## src/rtl/load_store_unit.sv

```systemverilog
`default_nettype none
// ============================================================================
// Module   : load_store_unit
// Brief    : MEM-stage front end for a word-wide big-endian data memory.
//            Performs lane alignment, load extension and sub-word RMW stores.
// Revision : 1.0 - initial release
// ============================================================================
module load_store_unit #(
   parameter int MEM_LATENCY = 2,
   parameter int MEM_BYTES   = 32
) (
   input  logic        clk,
   input  logic        rst_n,
   input  logic        req_valid,
   output logic        req_ready,
   input  logic        req_write,
   input  logic [1:0]  req_size,
   input  logic        req_signed,
   input  logic [31:0] req_addr,
   input  logic [31:0] req_wdata,
   output logic        resp_valid,
   output logic [31:0] resp_rdata,
   output logic        resp_err,
   output logic [31:0] mem_address,
   output logic [31:0] mem_write_data,
   output logic        mem_memread,
   output logic        mem_memwrite,
   input  logic [31:0] mem_read_data
);

   typedef enum logic [1:0] {
      IDLE  = 2'd0,
      READ  = 2'd1,
      WRITE = 2'd2,
      RESP  = 2'd3
   } state_t;

   localparam logic [1:0]  C_SIZE_BYTE = 2'b00;
   localparam logic [1:0]  C_SIZE_HALF = 2'b01;
   localparam logic [1:0]  C_SIZE_WORD = 2'b10;
   localparam logic [1:0]  C_SIZE_RSVD = 2'b11;
   localparam logic [3:0]  C_CNT_INIT  = 4'(MEM_LATENCY - 1);
   localparam logic [32:0] C_MEM_BYTES = 33'(MEM_BYTES);

   state_t      r_state;
   logic [3:0]  r_cnt;
   logic        r_write;
   logic [1:0]  r_size;
   logic        r_signed;
   logic [1:0]  r_off;
   logic [15:0] r_wdata;

   logic [2:0]  w_bytes;
   logic [32:0] w_end;
   logic        w_err;
   logic [7:0]  w_byte;
   logic [15:0] w_half;
   logic [31:0] w_load_data;
   logic [31:0] w_merged;

   assign req_ready = (r_state == IDLE);

   // Range check uses a 33-bit sum so addresses near 2^32 cannot wrap into range.
   always_comb begin
      w_bytes = 3'd4;
      case (req_size)
         C_SIZE_BYTE: w_bytes = 3'd1;
         C_SIZE_HALF: w_bytes = 3'd2;
         default:     w_bytes = 3'd4;
      endcase
      w_end = {1'b0, req_addr} + {30'd0, w_bytes};
      w_err = (req_size == C_SIZE_RSVD)
            | ((req_size == C_SIZE_HALF) & req_addr[0])
            | ((req_size == C_SIZE_WORD) & (req_addr[1:0] != 2'b00))
            | (w_end > C_MEM_BYTES);
   end

   always_comb begin
      w_byte = 8'd0;
      case (r_off)
         2'd0: w_byte = mem_read_data[31:24];
         2'd1: w_byte = mem_read_data[23:16];
         2'd2: w_byte = mem_read_data[15:8];
         2'd3: w_byte = mem_read_data[7:0];
      endcase
      w_half = r_off[1] ? mem_read_data[15:0] : mem_read_data[31:16];
      case (r_size)
         C_SIZE_BYTE: w_load_data = {{24{r_signed & w_byte[7]}}, w_byte};
         C_SIZE_HALF: w_load_data = {{16{r_signed & w_half[15]}}, w_half};
         default:     w_load_data = mem_read_data;
      endcase
   end

   // Merge store data into the word fetched during READ, keeping other lanes.
   always_comb begin
      w_merged = mem_read_data;
      if (r_size == C_SIZE_BYTE) begin
         case (r_off)
            2'd0: w_merged[31:24] = r_wdata[7:0];
            2'd1: w_merged[23:16] = r_wdata[7:0];
            2'd2: w_merged[15:8]  = r_wdata[7:0];
            2'd3: w_merged[7:0]   = r_wdata[7:0];
         endcase
      end else if (r_off[1]) begin
         w_merged[15:0] = r_wdata;
      end else begin
         w_merged[31:16] = r_wdata;
      end
   end

   always_ff @(posedge clk or negedge rst_n) begin
      if (!rst_n) begin
         r_state        <= IDLE;
         r_cnt          <= 4'd0;
         r_write        <= 1'b0;
         r_size         <= 2'b00;
         r_signed       <= 1'b0;
         r_off          <= 2'b00;
         r_wdata        <= 16'd0;
         resp_valid     <= 1'b0;
         resp_err       <= 1'b0;
         resp_rdata     <= 32'd0;
         mem_address    <= 32'd0;
         mem_write_data <= 32'd0;
         mem_memread    <= 1'b0;
         mem_memwrite   <= 1'b0;
      end else begin
         case (r_state)
            IDLE: begin
               if (req_valid) begin
                  r_write  <= req_write;
                  r_size   <= req_size;
                  r_signed <= req_signed;
                  r_off    <= req_addr[1:0];
                  r_wdata  <= req_wdata[15:0];
                  if (w_err) begin
                     r_state    <= RESP;
                     resp_valid <= 1'b1;
                     resp_err   <= 1'b1;
                     resp_rdata <= 32'd0;
                  end else if (req_write && (req_size == C_SIZE_WORD)) begin
                     r_state        <= WRITE;
                     mem_address    <= {req_addr[31:2], 2'b00};
                     mem_write_data <= req_wdata;
                     mem_memwrite   <= 1'b1;
                  end else begin
                     r_state     <= READ;
                     mem_address <= {req_addr[31:2], 2'b00};
                     mem_memread <= 1'b1;
                     r_cnt       <= C_CNT_INIT;
                  end
               end
            end
            READ: begin
               if (r_cnt == 4'd0) begin
                  mem_memread <= 1'b0;
                  if (r_write) begin
                     r_state        <= WRITE;
                     mem_write_data <= w_merged;
                     mem_memwrite   <= 1'b1;
                  end else begin
                     r_state    <= RESP;
                     resp_valid <= 1'b1;
                     resp_err   <= 1'b0;
                     resp_rdata <= w_load_data;
                  end
               end else begin
                  r_cnt <= r_cnt - 4'd1;
               end
            end
            WRITE: begin
               mem_memwrite <= 1'b0;
               r_state      <= RESP;
               resp_valid   <= 1'b1;
               resp_err     <= 1'b0;
               resp_rdata   <= 32'd0;
            end
            RESP: begin
               resp_valid <= 1'b0;
               resp_err   <= 1'b0;
               r_state    <= IDLE;
            end
         endcase
      end
   end

endmodule
`default_nettype wire

```

## config.mk

```make
export PLATFORM = ihp-sg13g2
export DESIGN_NAME = load_store_unit
export DESIGN_NICKNAME = d
export VERILOG_FILES = /design/src/rtl/load_store_unit.sv
export SDC_FILE = /design/constraint.sdc
export NUM_CORES = 1
export LEC_CHECK = 0
export BUFFER_PORTS_ARGS = -buffer_cell sg13g2_buf_4
export CORE_UTILIZATION = 50
export CTS_BUF_LIST = sg13g2_buf_16
export DETAILED_ROUTE_END_ITERATION = 6
export PLACE_DENSITY = 0.82
export SLEW_MARGIN = 20
export SYNTH_ARGS = -nofsm -noshare
export SYNTH_HDL_FRONTEND = slang
export SYNTH_SLANG_ARGS = --single-unit
```

## constraint.sdc

```tcl
create_clock -name clk -period 1.9 [get_ports clk]
set_input_delay 0.285 -clock clk [delete_from_list [all_inputs] [get_ports clk]]
set_output_delay 0.285 -clock clk [all_outputs]
set_load 0.05 [all_outputs]
```

# --- Word level (Yosys, flattened, before mapping) ---
# Cells that the tools add are included.
word_totals:
  regBits: 126
  latch_bits: 0
  mem_bits_rw: 0
  romBits: 0
  input_bits: 103
  output_inout_bits: 101
  wordCells: 115
  memories: 0
classes:
  n_addsub: 2
  n_mul: 0
  n_div: 0
  magnitude_cmp: 1
  n_eq_ne: 19
  shift: 0
  n_mux: 52
  n_bitwise: 8
  n_reduce_logical: 19
ops:
  columns: ["cell", "count"]
  rows:
  - ["$mux 32", 10]
  - ["$pmux 32 s2", 2]
  - ["$pmux 32 s3", 1]
  - ["$mux 16", 3]
  - ["$add 32x3->33", 1]
  - ["$gt 33x6->1 const B", 1]
  - ["$mux 8", 4]
  - ["$pmux 8 s4", 1]
  - ["$mux 1", 16]
  - ["$mux 4", 4]
  - ["$reduce_and 5->1", 3]
  - ["$ne 2x2->1 const B", 7]
  - ["$eq 2x2->1 const B", 6]
  - ["$reduce_and 6->1", 2]
  - ["$eq 2x1->1 const B", 4]
  - ["$logic_not 2->1", 4]
  - ["$mux 2", 4]
  - ["$pmux 2 s4", 1]
  - ["$pmux 4 s2", 1]
  - ["$pmux 1 s3", 2]
  - ["$pmux 3 s2", 1]
  - ["$and 1x1->1", 4]
  - ["$logic_not 4->1", 1]
  - ["$ne 2x1->1 const B", 2]
  - ["12 further kinds", 16]

# --- Longest topological paths before layout ---
# Gate-level depths: netlist of run 1.
depth:
  ltp_word: 8
  ltp_mapped: 10
  ltp_nobuf: 7

# --- Worst setup path after synthesis of run 1 ---
# OpenSTA, ideal clock, no wires.
synth_path:
  kind: "input to register"
  start: "in req_addr[20]"
  end: "reg mem_write_data[0]"
  setup_time_ps: 121
  t_arrival_ps: 1424
  required_ps: 1779
  slack_ps: 355
  path_stages: 8
  path_buffers: 2
  path_cell_list: "nor4_2 nand4_1 or4_1 a221oi_1 buf_8 a21oi_2 buf_8 mux2_1"
synth_via:
  elab_chain_len: 5
synth_rtl:
  columns: ["item", "line", "rtl"]
  rows:
  - ["from (decl)", "19", "input logic [31:0] req_addr,"]
  - ["$add 32x3->33", "71", "w_end = {1'b0, req_addr} + {30'd0, w_bytes};"]
  - ["$gt 33x6->1", "75", "| (w_end > C_MEM_BYTES);"]
  - ["$or 1x1->1", "75", null]
  - ["$ne 2x2->1 (no source line)", null, null]
  - ["$reduce_and 6->1 (no source line)", null, null]
  - ["to (signal assigned)", "144", "mem_write_data <= req_wdata;"]
  - ["to (signal assigned)", "159", "mem_write_data <= w_merged;"]
  - ["to (decl)", "25", "output logic [31:0] mem_write_data,"]
# No other way between the ends.
# A chain may end at the register's enable or synchronous reset.

# --- Final worst setup path of run 1 ---
layout_path:
  start: "in req_addr[12]"
  end: "reg resp_rdata[2]"
layout_via:
  elab_chain_len: 5
layout_rtl:
  columns: ["item", "line", "rtl"]
  rows:
  - ["$add 32x3->33", "71", null]
  - ["$gt 33x6->1", "75", null]
  - ["$or 1x1->1", "75", null]
  - ["$ne 2x1->1 (no source line)", null, null]
  - ["$reduce_and 5->1 (no source line)", null, null]
  - ["to (signal assigned)", "165", "resp_rdata <= w_load_data;"]
  - ["to (decl)", "22", "output logic [31:0] resp_rdata,"]
# No other way between the ends.

==> results of run 1 <==
## cells in the mapped netlist, drive strengths merged
master    n
a21o     36
a21oi    45
a221oi   12
a22oi    42
and2     31
and3      2
buf      50
dfrbpq  126
inv      30
mux2     80
nand2    58
nand2b    8
nand3     5
nand3b    1
nand4     8
nor2     20
nor2b    13
nor3      8
nor4      7
o21ai    40
or2       4
or4       2
tielo     1
xor2      1
## path summary, 6_finish.rpt
path | depth (start not counted) | to | startpoint | slack [ns]
worst max-delay path | 9 | resp_rdata[2]$_DFFE_PN0P_ | req_addr[12] | 0.30
worst min-delay path | 2 | mem_address[2]$_DFFE_PN0P_ | req_addr[2] | 0.20
worst max register to register | 7 | resp_rdata[2]$_DFFE_PN0P_ | r_cnt[0]$_DFFE_PN0P_ | 0.35
worst min register to register | 1 | mem_address[22]$_DFFE_PN0P_ | mem_address[22]$_DFFE_PN0P_ | 0.27
max in group asynchronous | 4 | resp_rdata[7]$_DFFE_PN0P_ | rst_n | 1.10
min in group asynchronous | 1 | resp_rdata[13]$_DFFE_PN0P_ | rst_n | 0.23
## registers in the layout, summed over array words and instances, names as in the netlist
name            count
mem_address        30
mem_memread         1
mem_memwrite        1
mem_write_data     32
r_cnt               4
r_off               2
r_signed            1
r_size              2
r_state             2
r_wdata            16
r_write             1
resp_err            1
resp_rdata         32
resp_valid          1
## cell type report
| type | count | area (um2) |
|---|---|---|
| Fill cell | 872 | 5480 |
| Inverter | 30 | 163 |
| Multi-Input combinational cell | 423 | 4820 |
| Clock inverter | 2 | 10.9 |
| Tie cell | 2 | 14.5 |
| Sequential cell | 126 | 6170 |
| Timing Repair Buffer | 281 | 3550 |
| Clock buffer | 49 | 2220 |
## where the power goes
group          switching (mW)  internal [mW]
sequential              0.433           4.82
clock                    1.20           3.73
combinational            2.78           1.88
## cell usage in the layout, fill, tap and decap left out
master           Yosys  layout
sg13g2_nand2_1      58      58
sg13g2_inv_1        30      32
sg13g2_mux2_1       78      78
sg13g2_xor2_1        1       1
sg13g2_nor4_1        3       3
sg13g2_nor4_2        4       4
sg13g2_a22oi_1      42      42
sg13g2_buf_8         6       1
sg13g2_a21oi_2       1       1
sg13g2_mux2_2        2       2
sg13g2_nand3_1       5       5
sg13g2_nor3_2        1       1
sg13g2_buf_2         8       8
sg13g2_and3_1        2       2
sg13g2_nor2_1       20      20
sg13g2_buf_1        35      68
sg13g2_tielo         1       2
sg13g2_a221oi_1     12      12
sg13g2_nor2b_1      13      13
sg13g2_or4_1         1       1
sg13g2_buf_16        0      49
sg13g2_nand4_1       8       8
sg13g2_nand3b_1      1       1
sg13g2_or2_1         4       4
sg13g2_nand2b_2      1       1
sg13g2_o21ai_1      40      40
sg13g2_a21o_1       36      36
sg13g2_nor3_1        7       7
sg13g2_or4_2         1       1
sg13g2_a21oi_1      44      44
sg13g2_buf_4         1     204
sg13g2_nand2b_1      7       7
sg13g2_dfrbpq_1    126     126
sg13g2_and2_1       31      31
## cell families (layout without fill, tap and decap cells)
group / Yosys count / in the layout / share of synthesized area (%)
compound gates: 175 / 175 / 16.0
simple gates: 167 / 167 / 12.7
flops: 126 / 126 / 53.0
mux: 80 / 80 / 12.5
buf+inv: 80 / 362 / 5.55
other cells: 1 / 2 / 0.0624
xor+xnor: 1 / 1 / 0.125
## layer usage
metal / wire (um) / part of all wire (%)
Metal3: 13000 / 42
Metal5: 26 / 0.084
Metal4: 1800 / 5.8
Metal2: 16100 / 52
## per-stage QoR
step / util (%) / setup WS, ns / area (um2) / total power, mW
after floorplan: - / 0.355 / 11600 / 8.24
after global placement: 65.6 / 0.149 / 14700 / 9.67
after detailed placement: 65.6 / 0.0775 / 14700 / 9.81
after CTS: 75.6 / 0.339 / 17000 / 14.8
after global routing: 75.6 / 0.223 / 17000 / 15.3
final: 75.6 / 0.303 / 17000 / 14.8
==> results.sh, run 1 <==
export IMPL_core_region_area_um2=22400
export IMPL_critPathLaunchType="input port"
export IMPL_timing_setup_tns_ns=0
export IMPL_number_of_cts_inserted_buffers=49
export IMPL_power_density_nw_per_um2=875
export IMPL_critical_path_slowest_cell="sg13g2_a21o_1"
export IMPL_drt_iter0_markers=556
export IMPL_cts_root_buf="sg13g2_buf_16"
export IMPL_vdd_drop_max_mv=12.0
export IMPL_finalCriticalPeriod_ns=1.60
export IMPL_die_height_um=188
export IMPL_floorplan_initialDensity_pct=51.9
export IMPL_synth_top_area_share_pct=53.0
export IMPL_ys_warnings_count=1
export IMPL_finalNonFillerCells=913
export IMPL_clock_tree_buffer_depth=3
export IMPL_unique_cell_type_count_in_the_yosys_netlist=33
export IMPL_timing_max_transition_violations_final=0
export IMPL_fin_worst_skew_ns=0.00664
export IMPL_hold_path_class="in -> reg"
export IMPL_power_leakage_nw=529
export IMPL_syn_cell_area_um2=11600
export IMPL_worst_path_buf_inv=3
export IMPL_ys_top_cells_by_area="sg13g2_dfrbpq_1 53%, sg13g2_mux2_1 12%, sg13g2_a21o_1 3.9%, sg13g2_a22oi_1 3.9%, sg13g2_nand2_1 3.6%"
export IMPL_dr_pass1_iters=5
export IMPL_setup_repair_after_global_routing_missed_its_margin="no"
export IMPL_finalSetupViolations=0
export IMPL_latest_clock_arrival_within_the_worst_skew_pair_ns=0.28
export IMPL_netlist_top_cell_by_area="sg13g2_dfrbpq_1"
export IMPL_remaining_drc_errors=0
export IMPL_cp_end_kind="flip-flop"
export IMPL_gr_usage_metal3_pct=17.0
export IMPL_clock_sink_count=126
export IMPL_grt_util_metal4_pct=0.653
export IMPL_cap_viol_max_count=0
export IMPL_fanout_violations=1
export IMPL_vias_in_the_first_global_route=6173
export IMPL_critical_path_top_delay_family="compound AO/OA/AOI/OAI gates"
export IMPL_detail_route_wl_per_cell_um=33.9
export IMPL_critical_path_most_common_cell="sg13g2_a21o_1"
export IMPL_viasPerCell=6.72
export IMPL_tritoncts="done"
export IMPL_grt_max_degree=17
export IMPL_post_route_cells_drive_above_1_share_pct=29.8
export IMPL_crit_type="in -> reg"
export IMPL_seq_area_frac_synth_pct=53.0
export IMPL_worstMarginPinSlew_ns=0.345
export IMPL_finish_net_count=1016
export IMPL_postSynthRegisterBits=126
export IMPL_clock_fmax_mhz=626
export IMPL_postSynthCellCount=630
export IMPL_die_x_um=188
export IMPL_io_buffers=201
export IMPL_die_area_um2=35200
export IMPL_grt_first_pass_wirelength_mm=46.1
export IMPL_worst_slack_on_hold_paths_ns=0.199
export IMPL_rows=39
export IMPL_num_vias=6133
export IMPL_grt_ovfl_total=0
export IMPL_clkTransAtPathRegs_ns=0.02
export IMPL_critical_path_max_fanout=8
export IMPL_violations="fanout limit"
export IMPL_final_hold_viol_count=0
export IMPL_number_of_well_taps=0
export IMPL_grt_use_total_pct=11.5
export IMPL_avgSynthCellArea_um2=18.5
export IMPL_max_stage_delay_ns=0.24
export IMPL_antenna_found_initial=0
export IMPL_n_antenna_cell=0
export IMPL_dpl_cell_count=862
export IMPL_detail_route_antenna_nets=0
export IMPL_cts_htree_levels=5
export IMPL_boundaryPins=204
export IMPL_maxSlewHeadroom_pct=86.2
export IMPL_p_r_area_growth_vs_syn_pct=45.6
export IMPL_grt_peak_use_layer="Metal2"
export IMPL_holdBufCountCts=0
export IMPL_grtUsagemetal2_pct=29.9
export IMPL_place_gp_congestion=0.546
export IMPL_critical_path_required_ns=2.06
export IMPL_status="finished with violations"
export IMPL_timing_critical_path_cells="buf_4 > nor4_1 > nand4_1 > or4_1 > a221oi_1 > buf_2 > a21o_1 > buf_1 > a21o_1"
export IMPL_period_share_pct=84.1
export IMPL_timing_critical_path_arrival_ns=1.75
export IMPL_ctsResizeCount=0
export IMPL_totalWireLength_mm=30.9
export IMPL_setup_bufs_post_cts=0
export IMPL_post_dp_hpwl_mm=24.3
Note: power is estimated with default switching activity, not from simulation.
==> inputs of run 2 (changes only) <==
- CORE_UTILIZATION: 50 -> 48
- clock period: 1.9 -> 1.45 ns (I/O delays scaled with it)
==> run 2 against run 1 <==
  * The run still ends with fanout limit unresolved
  * Count of clock-buffer cells in the layout stayed put
  * Via count is 0.64% higher
  * Power is 32% higher
  * Flip-flop and latch count stayed put
  * Critical path depth is 1 lower
  * Cell area is 1.6% higher
  * Cell count is 2.4% higher
  * Non-clock buffer count is 22 higher
  * Critical endpoint is now mem_write_data[14]$_DFFE_PN0P_
  * Largest power group unchanged
  * Highest routed layer unchanged
==> results.sh, run 2 (synthesis results as in run 1) <==
export IMPL_p_int_mw=13.8
export IMPL_number_of_well_taps=0
export IMPL_floorplan_initialDensity_pct=49.7
export IMPL_fillers=936
export IMPL_detail_route_antenna_nets=0
export IMPL_fin_worst_skew_ns=0.0174
export IMPL_crit_type="reg -> reg"
export IMPL_grt_max_degree=17
export IMPL_detail_route_wl_per_cell_um=33.4
export IMPL_clkTransAtPathRegs_ns=0.02
export IMPL_status="finished with violations"
export IMPL_critical_path_required_ns=1.62
export IMPL_power_leakage_nw=581
export IMPL_tritoncts="done"
export IMPL_number_of_cts_inserted_buffers=49
export IMPL_timing_critical_path_cells="or2_1 > inv_2 > nand2_1 > nor2_1 > a21oi_2 > buf_8 > buf_4 > mux2_1"
export IMPL_commonest_non_fill_non_tap_cells_in_the_layout="211 x sg13g2_buf_4, 126 x sg13g2_dfrbpq_1, 78 x sg13g2_mux2_1"
export IMPL_antenna_found_initial=0
export IMPL_n_antenna_cell=0
export IMPL_switching_share_pct=29.7
export IMPL_violations="fanout limit"
export IMPL_final_hold_viol_count=0
export IMPL_worstMarginPinSlew_ns=0.352
export IMPL_fanout_violations=1
export IMPL_cts_root_buf="sg13g2_buf_16"
export IMPL_maxSlewHeadroom_pct=86.0
export IMPL_cts_htree_levels=5
export IMPL_clock_fmax_mhz=715
export IMPL_comb_power_share_pct=31.8
export IMPL_grt_ovfl_total=0
export IMPL_pwr_total_mw=19.6
export IMPL_setup_repair_after_global_routing_missed_its_margin="no"
export IMPL_grt_first_pass_wirelength_mm=46.3
export IMPL_p_seq_share_pct=35.1
export IMPL_layout_cells_most_common="sg13g2_buf_4"
export IMPL_placed_cell_area_um2=15000
export IMPL_critical_path_slowest_cell="sg13g2_or2_1"
export IMPL_finish_instance_area_um2=17200
export IMPL_timing_critical_path_arrival_ns=1.57
export IMPL_critPathLaunchType="flip-flop"
export IMPL_p_r_area_growth_vs_syn_pct=48.0
export IMPL_post_route_cells_drive_above_1_share_pct=30.8
export IMPL_die_area_um2=36400
export IMPL_finish_net_count=1038
export IMPL_cp_end_kind="flip-flop"
export IMPL_power_density_nw_per_um2=1140
export IMPL_latest_clock_arrival_within_the_worst_skew_pair_ns=0.29
export IMPL_postLayoutCoreUtil_pct=73.5
export IMPL_boundaryPins=204
export IMPL_period_share_pct=96.4
export IMPL_viasPerCell=6.60
export IMPL_num_vias=6172
export IMPL_vdd_drop_max_mv=10.6
export IMPL_rows=40
export IMPL_clock_tree_buffer_depth=3
export IMPL_io_buffers=201
export IMPL_grt_use_total_pct=11.4
export IMPL_core_region_area_um2=23400
export IMPL_hold_path_class="in -> reg"
export IMPL_post_dp_hpwl_mm=24.9
export IMPL_switchingPower_mw=5.81
export IMPL_cap_viol_max_count=0
export IMPL_dr_pass1_iters=5
export IMPL_totalWireLength_mm=31.2
export IMPL_remaining_drc_errors=0
export IMPL_finalCriticalPeriod_ns=1.40
export IMPL_critical_path_max_fanout=8
export IMPL_reg_top3="mem_write_data (32), resp_rdata (32), mem_address (30)"
export IMPL_vias_in_the_first_global_route=6091
export IMPL_finalSetupViolations=0
export IMPL_timing_max_transition_violations_final=0
export IMPL_place_gp_congestion=0.519
export IMPL_die_height_um=191
export IMPL_clock_sink_count=126
export IMPL_max_stage_delay_ns=0.21
export IMPL_die_x_um=191
export IMPL_clk_network_pwr_share_pct=33.0
export IMPL_drt_iter0_markers=563
## run 2: final timing paths
path / startpoint / to / slack, ns / cells after the start
min in group asynchronous: rst_n / mem_write_data[4]$_DFFE_PN0P_ / 0.29 / 2
max in group asynchronous: rst_n / mem_write_data[30]$_DFFE_PN0P_ / 0.80 / 3
hold reg to reg: mem_address[23]$_DFFE_PN0P_ / mem_address[23]$_DFFE_PN0P_ / 0.27 / 1
setup reg to reg: r_state[1]$_DFFE_PN0P_ / mem_write_data[14]$_DFFE_PN0P_ / 0.05 / 8
setup / recovery: r_state[1]$_DFFE_PN0P_ / mem_write_data[14]$_DFFE_PN0P_ / 0.05 / 8
hold / removal: req_wdata[2] / r_wdata[2]$_DFFE_PN0P_ / 0.13 / 2
## run 2: area by class of cell
type	instances	area, um2	share of cell area [%]
tie cells	2	14.5	0.0843
multi-input cells	423	4840	28.1
clock buffers	49	2220	12.9
inverters	30	165	0.959
clock inverters	2	10.9	0.0632
flip-flops and latches	126	6170	35.8
repair buffers	303	3800	22.1
## run 2: through the flow
step	hold slack, ns	worst slack [ns]	instances	TNS [ns]
floorplan	0.271	-0.0101	631	-0.302
detailed placement	0.269	-0.182	883	-11.43
global placement	0.267	-0.103	883	-6.80
CTS	0.0999	0.0548	934	0
global route	0.0740	0.00435	935	0
finish	0.127	0.0519	935	0
## run 2: what timing repair did
item / CTS / global route
setup buffers: 0 / 1
hold endpoints to repair: 0 / 0
gates resized for setup: 0 / 4
endpoints found under the setup margin: 0 / 33
hold buffers: 0 / 0
## run 2: metal layers
metal / vias to the layer above / wire [um] / part of all wire [%] / track usage (%)
Metal2: 2901 / 16800 / 54 / 31.0
Metal3: 312 / 12000 / 38 / 15.8
Metal4: 8 / 2320 / 7.4 / 0.539
Metal1: 2951 / - / - / -
Metal5: - / 65 / 0.21 / 0
## run 2: power by group through the flow
stage / logic (mW) / clock network (mW) / registers, mW
detailed placement: 6.11 / 0 / 6.88
global route: 6.65 / 6.67 / 6.98
CTS: 6.19 / 6.50 / 6.88
global placement: 5.95 / 0 / 6.86
finish: 6.24 / 6.47 / 6.88
floorplan: 2.92 / 0 / 7.89
## run 2: critical path: cells and delay by family (launching register included)
| kind | cells | cell delay [ns] |
|---|---|---|
| AO/OA/AOI/OAI | 1 | 0.11 |
| multiplexers | 1 | 0.14 |
| flip-flops | 1 | 0.20 |
| AND/OR/NAND/NOR | 3 | 0.49 |
| buffers and inverters | 3 | 0.33 |
==> inputs of run 3 (changes only) <==
- SETUP_SLACK_MARGIN: default -> 0.5
==> run 3 against run 2 <==
  * Sequential share of layout area shrank 1.9 points
  * Critical path depth increased by 3
  * The run still ends with fanout limit unresolved
  * Via count shrank 0.29%
  * Power is 4.7% higher
  * Flip-flop and latch count unchanged
  * Clock skew fell by 0.0080 ns
  * First-iteration DRC count grew 9.6%
==> results.sh, run 3 (synthesis results as in run 1) <==
export IMPL_critical_path_max_fanout=7
export IMPL_io_buffers=201
export IMPL_period_share_pct=93.8
export IMPL_worst_slack_on_hold_paths_ns=0.129
export IMPL_drt_iter0_markers=617
export IMPL_tritoncts="done"
export IMPL_status="finished with violations"
export IMPL_n_antenna_cell=0
export IMPL_cap_viol_max_count=0
export IMPL_die_height_um=191
export IMPL_clkTransAtPathRegs_ns=0.02
export IMPL_rows=40
export IMPL_power_leakage_nw=552
export IMPL_worstMarginPinSlew_ns=0.311
export IMPL_place_gp_congestion=0.602
export IMPL_timing_final_ws_setup_ns=0.0905
export IMPL_grt_first_pass_wirelength_mm=46.9
export IMPL_antenna_found_initial=0
export IMPL_p_r_area_growth_vs_syn_pct=56.3
export IMPL_grt_ovfl_total=0
export IMPL_post_route_cells_drive_above_1_share_pct=35.1
export IMPL_multi_input_comb_area_um2=4920
export IMPL_setup_repair_after_global_routing_missed_its_margin="yes"
export IMPL_layout_cells_most_common="sg13g2_buf_4"
export IMPL_remaining_drc_errors=0
export IMPL_timing_max_transition_violations_final=0
export IMPL_finalSetupViolations=0
export IMPL_grt_max_degree=17
export IMPL_finish_net_count=1057
export IMPL_num_vias=6154
export IMPL_final_hold_viol_count=0
export IMPL_totalWireLength_mm=32.3
export IMPL_latest_clock_arrival_within_the_worst_skew_pair_ns=0.29
export IMPL_floorplan_initialDensity_pct=49.7
export IMPL_placed_cell_area_um2=15000
export IMPL_viasPerCell=6.45
export IMPL_regArea_um2=6180
export IMPL_detail_route_antenna_nets=0
export IMPL_clock_tree_buffer_depth=3
export IMPL_detail_route_wl_per_cell_um=33.9
export IMPL_maxSlewHeadroom_pct=87.6
export IMPL_clock_sink_count=126
export IMPL_violations="fanout limit"
export IMPL_critical_path_required_ns=1.61
export IMPL_fanout_violations=1
export IMPL_critPathLaunchType="input port"
export IMPL_fin_worst_skew_ns=0.00943
export IMPL_boundaryPins=204
export IMPL_vias_in_the_first_global_route=6219
export IMPL_fillers=832
export IMPL_critical_path_top_delay_family="buffers and inverters"
export IMPL_finish_instance_area_um2=18200
export IMPL_core_region_area_um2=23400
export IMPL_die_area_um2=36400
export IMPL_number_of_well_taps=0
export IMPL_timing_critical_path_arrival_ns=1.52
export IMPL_cts_root_buf="sg13g2_buf_16"
export IMPL_reg_top3="mem_write_data (32), resp_rdata (32), mem_address (30)"
export IMPL_number_of_cts_inserted_buffers=49
export IMPL_post_dp_hpwl_mm=24.1
export IMPL_vdd_drop_max_mv=33.8
export IMPL_cp_end_kind="flip-flop"
export IMPL_timing_critical_path_cells="buf_4 > nand4_1 > buf_2 > nor4_2 > nand3_1 > a221oi_1 > buf_2 > a21o_1 > buf_8 > buf_16 > a21o_1"
export IMPL_hold_path_class="in -> reg"
export IMPL_cts_htree_levels=5
export IMPL_critical_path_slowest_cell="sg13g2_a221oi_1"
export IMPL_dr_pass1_iters=5
export IMPL_finalCriticalPeriod_ns=1.36
export IMPL_crit_type="in -> reg"
export IMPL_worst_path_buf_inv=5
export IMPL_clock_fmax_mhz=736
export IMPL_power_density_nw_per_um2=1130
export IMPL_post_place_ws_ns=-0.175
export IMPL_grt_use_total_pct=11.5
export IMPL_max_stage_delay_ns=0.19
export IMPL_die_x_um=191
export IMPL_commonest_non_fill_non_tap_cells_in_the_layout="197 x sg13g2_buf_4, 122 x sg13g2_dfrbpq_1, 78 x sg13g2_mux2_1"
==> run 3: changes by cell type in the layout (fill, tap and decap cells not counted), sizes merged <==
cell,before,now
buf,352,371
==> run 3: timing repair <==
action,in CTS,in global routing
setup buffers,13,13
gates resized for setup,62,23
hold buffers,0,0
pin swaps,21,5
gates cloned,0,0
endpoints found under the setup margin,127,124
endpoints found under the hold margin,0,0
==> run 3: layout make-up <==
type                       instances  area share (%)
clock buffer                      49            12.2
inverter                          30           0.977
multi-input combinational        423            27.0
timing repair buffer             322            25.7
clock inverter                     2          0.0598
tie                                2          0.0798
sequential                       126            34.0
==> run 3: routing by layer <==
metal   GRT usage (%)  vias to the layer above  wire length, um
Metal5              0                        -                0
Metal4          0.625                        0             2030
Metal3           17.2                      303            13500
Metal2           29.6                     2866            16800
Metal1              -                     2985                -
==> run 3: worst paths after layout <==
kind	from	depth (start not counted)	slack, ns	to
max in group asynchronous	rst_n	3	0.73	mem_write_data[7]$_DFFE_PN0P_
setup / recovery	req_addr[25]	11	0.09	resp_rdata[24]$_DFFE_PN0P_
setup reg to reg	r_off[1]$_DFFE_PN0P_	8	0.13	resp_rdata[19]$_DFFE_PN0P_
min in group asynchronous	rst_n	1	0.16	mem_write_data[4]$_DFFE_PN0P_
hold reg to reg	mem_address[15]$_DFFE_PN0P_	1	0.27	mem_address[15]$_DFFE_PN0P_
hold / removal	req_signed	2	0.13	r_signed$_DFFE_PN0P_
==> run 3: power breakdown <==
part	internal (mW)	switching, mW
clock	4.89	1.61
sequential	6.32	0.599
combinational	3.18	3.92
==> run 3: through the flow <==
stage          TNS [ns]  power [mW]  util, %  std cells
4_1_cts               0        20.2     76.3        941
3_3_place_gp      -8.30        13.0     64.1        877
6_report              0        20.5     77.6        954
5_1_grt               0        21.2     77.6        954
2_1_floorplan    -0.248        11.2        -        631
3_5_place_dp     -12.49        13.2     64.1        877
